--- src/rtl/booth_mult_seq.sv ---
// Sequential radix-2 Booth multiplier, signed/unsigned, start/busy/done/abort handshake.
// Optional BOOTH_ZERO_SKIP_EN: a zero operand finishes in one cycle instead of WIDTH+2.
module booth_mult_seq #(
  parameter int unsigned WIDTH = 32,
  parameter int unsigned CNT_W = $clog2(WIDTH + 2)
) (
  input  logic             clk,
  input  logic             rst,
  input  logic             start,
  input  logic             abort,
  input  logic             is_signed,
  input  logic [WIDTH-1:0] a,
  input  logic [WIDTH-1:0] b,
  output logic             busy,
  output logic             done,
  output logic [WIDTH-1:0] hi,
  output logic [WIDTH-1:0] lo
);

  localparam int unsigned XW = WIDTH + 1;
  localparam int unsigned PW = 2 * XW + 1;

`ifdef BOOTH_ZERO_SKIP_EN
  localparam bit ZERO_SKIP = 1'b1;
`else
  localparam bit ZERO_SKIP = 1'b0;
`endif

  typedef enum logic [1:0] {
    ST_IDLE = 2'd0,
    ST_RUN  = 2'd1,
    ST_DONE = 2'd2
  } state_e;

  state_e           state_q, state_d;
  logic [CNT_W-1:0] cnt_q, cnt_d;
  logic [PW-1:0]    p_q, p_d;
  logic [XW-1:0]    mcand_q, mcand_d;
  logic             busy_q, busy_d;
  logic             done_q, done_d;
  logic [WIDTH-1:0] hi_q, hi_d;
  logic [WIDTH-1:0] lo_q, lo_d;

  logic [XW-1:0] a_ext_c, b_ext_c;
  logic [PW-1:0] add_a_c, add_s_c, sum_c, step_c;
  logic          zero_op_c;

  // Operand extension to WIDTH+1 bits so the most-negative value can be negated safely.
  always_comb begin
    a_ext_c   = is_signed ? {a[WIDTH-1], a} : {1'b0, a};
    b_ext_c   = is_signed ? {b[WIDTH-1], b} : {1'b0, b};
    zero_op_c = (a == '0) || (b == '0);
  end

  // One Booth iteration: conditional add/subtract of the multiplicand, then arithmetic shift.
  always_comb begin
    add_a_c = {mcand_q, {(XW + 1){1'b0}}};
    add_s_c = {XW'(~mcand_q + XW'(1)), {(XW + 1){1'b0}}};
    case (p_q[1:0])
      2'b01:   sum_c = p_q + add_a_c;
      2'b10:   sum_c = p_q + add_s_c;
      default: sum_c = p_q;
    endcase
    step_c = {sum_c[PW-1], sum_c[PW-1:1]};
  end

  always_comb begin
    state_d = state_q;
    cnt_d   = cnt_q;
    p_d     = p_q;
    mcand_d = mcand_q;
    busy_d  = busy_q;
    done_d  = 1'b0;
    hi_d    = hi_q;
    lo_d    = lo_q;

    case (state_q)
      ST_IDLE: begin
        if (start && !abort) begin
          mcand_d = a_ext_c;
          p_d     = {{XW{1'b0}}, b_ext_c, 1'b0};
          cnt_d   = CNT_W'(XW);
          busy_d  = 1'b1;
          state_d = ST_RUN;
          if (ZERO_SKIP && zero_op_c) begin
            p_d     = '0;
            cnt_d   = '0;
            state_d = ST_DONE;
          end
        end
      end
      ST_RUN: begin
        if (abort) begin
          busy_d  = 1'b0;
          state_d = ST_IDLE;
        end else begin
          p_d   = step_c;
          cnt_d = cnt_q - CNT_W'(1);
          if (cnt_q == CNT_W'(1)) state_d = ST_DONE;
        end
      end
      ST_DONE: begin
        busy_d  = 1'b0;
        state_d = ST_IDLE;
        if (!abort) begin
          hi_d   = p_q[2*WIDTH:WIDTH+1];
          lo_d   = p_q[WIDTH:1];
          done_d = 1'b1;
        end
      end
      default: begin
        busy_d  = 1'b0;
        state_d = ST_IDLE;
      end
    endcase
  end

  always_ff @(posedge clk or posedge rst) begin
    if (rst) begin
      state_q <= ST_IDLE;
      cnt_q   <= '0;
      p_q     <= '0;
      mcand_q <= '0;
      busy_q  <= 1'b0;
      done_q  <= 1'b0;
      hi_q    <= '0;
      lo_q    <= '0;
    end else begin
      state_q <= state_d;
      cnt_q   <= cnt_d;
      p_q     <= p_d;
      mcand_q <= mcand_d;
      busy_q  <= busy_d;
      done_q  <= done_d;
      hi_q    <= hi_d;
      lo_q    <= lo_d;
    end
  end

  assign busy = busy_q;
  assign done = done_q;
  assign hi   = hi_q;
  assign lo   = lo_q;

endmodule

--- config.mk ---
export PLATFORM = asap7
export DESIGN_NAME = booth_mult_seq
export DESIGN_NICKNAME = d
export VERILOG_FILES = /design/src/rtl/booth_mult_seq.sv
export SDC_FILE = /design/constraint.sdc
export NUM_CORES = 1
export LEC_CHECK = 0
export BUFFER_PORTS_ARGS = -buffer_cell BUFx2_ASAP7_75t_R
export CORE_MARGIN = 1
export CORE_UTILIZATION = 50
export CORNER = TC
export DETAILED_ROUTE_END_ITERATION = 16
export PLACE_DENSITY = 0.82
export SETUP_SLACK_MARGIN = 2.0
export SYNTH_ARGS = -nofsm -noshare
export SYNTH_HDL_FRONTEND = slang
export SYNTH_SLANG_ARGS = --single-unit
--- constraint.sdc ---
# times in ps, capacitances in fF
create_clock -name clk -period 693 [get_ports clk]
set_input_delay 69.3 -clock clk [delete_from_list [all_inputs] [get_ports clk]]
set_output_delay 69.3 -clock clk [all_outputs]
set_load 0.5 [all_outputs]
Word-level counts from Yosys, hierarchy flattened
Cells that the tools add are included.
W data, S select, Z words.
{"block": "classes", "eq_ne": 9, "n_bitwise": 2, "reduce_logical": 9, "add_sub_neg": 4, "mux": 18}
{"cell": "$pmux W67 S2", "n": 2}
{"cell": "$add A67 B67 Y67", "n": 2}
{"cell": "$mux W67", "n": 2}
{"cell": "$mux W33", "n": 2}
{"cell": "$add A33 B1 Y33 const B", "n": 1}
{"cell": "$not A33 Y33", "n": 1}
{"cell": "$mux W6", "n": 2}
{"cell": "$pmux W6 S2", "n": 1}
{"cell": "$reduce_and A2 Y1", "n": 4}
{"cell": "$eq A6 B1 Y1 const B", "n": 1}
{"cell": "$mux W2", "n": 3}
{"cell": "$ne A2 B2 Y1 const B", "n": 3}
{"cell": "$sub A6 B1 Y6 const B", "n": 1}
{"cell": "$eq A2 B1 Y1 const B", "n": 2}
{"cell": "$eq A2 B2 Y1 const B", "n": 2}
{"cell": "$mux W1", "n": 4}
{"cell": "$pmux W2 S2", "n": 1}
{"cell": "$ne A3 B3 Y1 const B", "n": 1}
{"cell": "$reduce_and A3 Y1", "n": 1}
{"cell": "$logic_not A2 Y1", "n": 1}
{"cell": "$pmux W1 S2", "n": 1}
{"cell": "$reduce_bool A2 Y1", "n": 1}
{"cell": "$logic_and A1 B1 Y1", "n": 1}
{"cell": "$logic_not A1 Y1", "n": 1}
{"cell": "$not A1 Y1", "n": 1}
{"block": "word_totals", "wordCells": 50, "out_inout_bits": 66, "reg_bits": 174, "inputBits": 69}

Logic depth before layout (Yosys ltp)
{"block": "depth", "depth_word": 6, "mapped_depth": 16, "mapped_depth_nobuf": 15}

Least setup slack after synthesis
OpenSTA, ideal clock, no wires.
{"block": "synth_path", "kind": "register to register", "start": "register p_q[0]", "end": "register p_q[65]", "stages_incl_launch_ff": 17, "required_ps": 665.0, "t_arrival_ps": 555.9, "setup_slack_ps": 109.1, "setup_ps": 28.0, "period_less_slack_ps": 583.9, "n_path_buf": 1, "cell_sequence": "DFFASRHQNx1 INVx1 BUFx2 OR3x1 XNOR2x2 FAx1 AND5x1 AO211x2 AO21x1 AO211x2 AO211x2 AO21x1 OA21x2 OA211x2 OA21x2 XNOR2x2 OAI22x1"}
{"block": "synth_between", "elab_chain_cells": 4, "elab_cells_between_ends": 7, "cone_classes": "add/sub (2); eq/ne (2); mux (3)"}
{"element": "from (decl)", "line_no": "37", "source": "logic [PW-1:0] p_q, p_d;"}
{"element": "from (signal assigned)", "line_no": "131", "source": "p_q <= p_d;"}
{"element": "$add A67 B67 Y67, or another cell as far along", "line_no": "61", "source": "2'b10: sum_c = p_q + add_s_c;"}
{"element": "$pmux W67 S2 (*)", "line_no": "59", "source": "case (p_q[1:0])"}
{"element": "$mux W67 (*)", "line_no": "93", "source": "if (abort) begin"}
{"element": "$pmux W67 S2 (*)", "line_no": "77", "source": "case (state_q)"}
Mark *: on every way between the ends. The rest lies on a longest branch, timed or not. The select of a mux whose other input is x is not followed.
A chain may end at the register's enable or synchronous reset.

Final worst setup path
{"block": "layout_path", "start": "register mcand_q[8]", "end": "register p_q[61]"}
{"block": "layout_between", "elab_chain_cells": 6, "elab_cells_between_ends": 7, "cone_classes": "add/sub (3); mux (3); bitwise (1)"}
{"element": "from (decl)", "line_no": "38", "source": "logic [XW-1:0] mcand_q, mcand_d;"}
{"element": "from (signal assigned)", "line_no": "132", "source": "mcand_q <= mcand_d;"}
{"element": "$not A33 Y33", "line_no": "58", "source": "add_s_c = {XW'(~mcand_q + XW'(1)), {(XW + 1){1'b0}}};"}
{"element": "$add A33 B1 Y33", "line_no": "58"}
{"element": "$add A67 B67 Y67", "line_no": "61"}
{"element": "$pmux W67 S2 (*)", "line_no": "59"}
{"element": "$mux W67 (*)", "line_no": "93"}
{"element": "$pmux W67 S2 (*)", "line_no": "77"}
Marks and branches as above.

==> results.json <==
{
  "synth_flop_cell": "DFFASRHQNx1",
  "synth-xor-area-share_pct": 6.260,
  "drv_cap": 0,
  "grt_overflow": 0,
  "portBuffers": 134,
  "drcViolationCount": 0,
  "synthCells": 1430,
  "io_pins": 135,
  "vias": 14110,
  "synth-warning-count": 1,
  "drt_iter0_markers": 353,
  "nets": 1747,
  "hpwl_um": 2987,
  "wl_m4_um": 523,
  "dr_wl_m3_um": 1818,
  "finalCriticalPeriod_ps": 603.6,
  "die_width_um": 21.48,
  "dieArea_um2": 461.6,
  "gp_congestion": 0.5687,
  "cts_root_buf": "BUFx4",
  "p_seq_share_pct": 26.3,
  "yosys.area_share.adder_pct": 1.221,
  "top_layer_used": "M5",
  "p_comb_share_pct": 62.9,
  "via_per_inst": 7.707,
  "wl_per_cell_um": 2.138,
  "fin_total_pwr_w": 0.002303,
  "vdd_drop_max_uv": 3285,
  "wl_um": 3914,
  "finalSetupViolCount": 0,
  "register_area_um2": 65.58,
  "clkPwrFrac_pct": 10.8,
  "cts.repair.resized": 0,
  "leakage_nw": 151.3,
  "drive_gt1_share_pct": 36.65,
  "p_sw_w": 0.0009795,
  "synth.ff_latch_count": 173,
  "avgSynthCellArea_um2": 0.1327,
  "clk_pin_slew_worst_paths_ps": 19,
  "dr.pass1.iters": 4,
  "h-tree-depth": 4,
  "cts_buffer_depth": 2,
  "r2r_slack_ps": 89,
  "grt_pass1_wl_um": 6219,
  "final.fill_count": 1961,
  "path_max_fanout": 18,
  "critical_path_class": "flip-flop to flip-flop",
  "fp.dieH_um": 21.48,
  "netlist_area_um2": 189.8,
  "worst_pin_slew_ps": 263.5,
  "drv_slew": 0,
  "cts_buffers": 17,
  "synth_comb_area_leader": "compound AO/OA/AOI/OAI gates",
  "seq_area_frac_synth_pct": 34.55,
  "grt_max_degree": 130,
  "multi_input_area_um2": 108.9,
  "ys_types": 53,
  "hold_path.class": "primary input to flip-flop",
  "arrival_ps": 673,
  "hold_viol": 0,
  "setup_tns_ps": 0,
  "p_int_w": 0.001323,
  "synthArstFlopShare_pct": 100.0,
  "ctsHoldBuffers": 1,
  "start_util_pct": 50.94,
  "grt_pass1_vias": 12350,
  "grt_use_total_pct": 10.25,
  "synth_compound_area_share_pct": 25.26,
  "cts_setup_buffers": 0,
  "p_sw_share_pct": 42.53,
  "p_per_area_nw_per_um2": 10950,
  "clock_latency_ps": 91,
  "antenna_left": 0,
  "period_share_pct": 87.11,
  "rsz0062_at_grt": "false",
  "cp.required_ps": 762,
  "max_slew_margin_pct": 17.64,
  "fin_worst_skew_ps": 11.12,
  "core.rowCount": 71,
  "wl_m2_um": 1506,
  "coreArea_um2": 372.7,
  "n_antenna_cell": 0,
  "start_kind": "flip-flop",
  "end_kind": "flip-flop",
  "area_growth_pct": 10.83,
  "cts_tree": "done",
  "timing.fmax_mhz": 1657,
  "status": "finished clean",
  "synthSimpleGateAreaFrac_pct": 24.63,
  "cts_sinks": 173
}
## critical path: stages (launching register included)
cell and delay, ps:
DFFASRHQNx1 97, AND5x1 65, AND3x1 82, AO21x1 33, XNOR2x2 43, OR2x2 31, MAJx2 34, MAJx2 31
MAJx2 27, OA211x2 45, OR4x1 39, OA211x2 41, NAND2x2 13
## cell usage in the layout, fill, tap and decap left out, types with 8 or more instances in the layout
master | synthesis | routed
OR2x2 | 31 | 31
MAJx2 | 15 | 15
AND4x1 | 24 | 24
XNOR2x2 | 55 | 55
OR3x1 | 37 | 37
NOR2x1 | 33 | 33
OAI21x1 | 27 | 27
XOR2x2 | 18 | 18
OA21x2 | 131 | 131
AND3x1 | 61 | 61
AO21x1 | 57 | 57
AOI21x1 | 50 | 50
AOI211x1 | 8 | 8
AO221x1 | 11 | 11
BUFx10 | 0 | 21
AND4x2 | 9 | 9
BUFx2 | 88 | 147
OA211x2 | 64 | 64
DFFASRHQNx1 | 173 | 173
NAND2x1 | 162 | 162
NAND3x1 | 14 | 14
BUFx3 | 5 | 13
AO22x1 | 8 | 8
INVx1 | 150 | 149
OR4x1 | 32 | 32
TIEHIx1 | 1 | 173
AND5x1 | 14 | 14
AO32x1 | 18 | 18
AND2x2 | 66 | 66
## state kept, by name, summed over array words and instances, names as in the netlist
name and flops:
busy 1, cnt_q 6, done 1, lo 32
p_q 66, hi 32, mcand_q 33, state_q 2
## synth_stat cells, drive strengths merged, types with 38 or more instances
| cell | instances | area share, % |
|---|---|---|
| OA211 | 64 | 3.9 |
| AND2 | 66 | 3.0 |
| AOI21 | 50 | 3.1 |
| NAND2 | 164 | 7.6 |
| AO21 | 57 | 2.6 |
| BUF | 106 | 4.5 |
| OA21 | 131 | 7.0 |
| DFFASRHQN | 173 | 35 |
| XNOR2 | 56 | 4.7 |
| AND3 | 61 | 2.8 |
| OR3 | 38 | 1.8 |
| INV | 152 | 3.5 |
## power by group through the flow
stage | clock network, W | logic [W] | registers [W]
after detailed placement | 0 | 0.00144 | 0.000611
final | 0.000249 | 0.00145 | 0.000605
after global routing | 0.000261 | 0.00151 | 0.000615
after CTS | 0.000253 | 0.00144 | 0.000604
after global placement | 0 | 0.00142 | 0.000607
after floorplan | 0 | 0.00133 | 0.000544
## final cells by class
type	count	area share (%)
Tap cell	142	1.968
Timing Repair Buffer	162	5.835
Clock buffer	22	2.024
Multi-Input combinational cell	998	51.77
Sequential cell	173	31.17
Inverter	152	3.202
Clock inverter	9	0.4297
Tie cell	173	3.597
## cells by family (layout without fill, tap and decap cells)
logic type | after synthesis | after routing
and+or+nand+nor | 496 | 496
AOI/OAI and AO/OA | 411 | 411
buffers and inverters | 258 | 345
DFF | 173 | 173
xor gates and xnor gates | 74 | 74
adders and majority gates | 17 | 17
other | 1 | 173
## per-stage QoR
| stage | cells | hold slack (ps) | utilization [%] | setup slack [ps] | area, µm² |
|---|---|---|---|---|---|
| after global routing | 1831 | 10.17 | 56.45 | 78.55 | 210.4 |
| after floorplan | 1602 | 60.82 | - | 109.1 | 197.3 |
| after detailed placement | 1788 | 63.26 | 54.83 | 101.5 | 204.3 |
| after CTS | 1820 | 0.07560 | 56.24 | 95.36 | 209.6 |
| after global placement | 1788 | 62.43 | 54.83 | 106.7 | 204.3 |
| final | 1831 | 14.75 | 56.45 | 89.35 | 210.4 |
## routing by layer
layer  track usage (%)  vias up
M5               1.627        0
M2               26.00     7730
M7                   0        -
M3               19.51     1019
M1                   -     5274
M6                   0        0
M4               3.253       88
## final timing paths
kind	start	end	depth (start not counted)
worst max-delay path	mcand_q[8]$_DFFE_PP0P_	p_q[61]$_DFFE_PP0P_	12
worst min-delay path	a[17]	mcand_q[17]$_DFFE_PP0P_	3
worst max register to register	mcand_q[8]$_DFFE_PP0P_	p_q[61]$_DFFE_PP0P_	12
worst min register to register	p_q[9]$_DFFE_PP0P_	p_q[9]$_DFFE_PP0P_	1
max in group asynchronous	rst	mcand_q[9]$_DFFE_PP0P_	3
min in group asynchronous	rst	lo[10]$_DFFE_PP0P_	2
No activity file was read; power rests on OpenSTA's default activity.
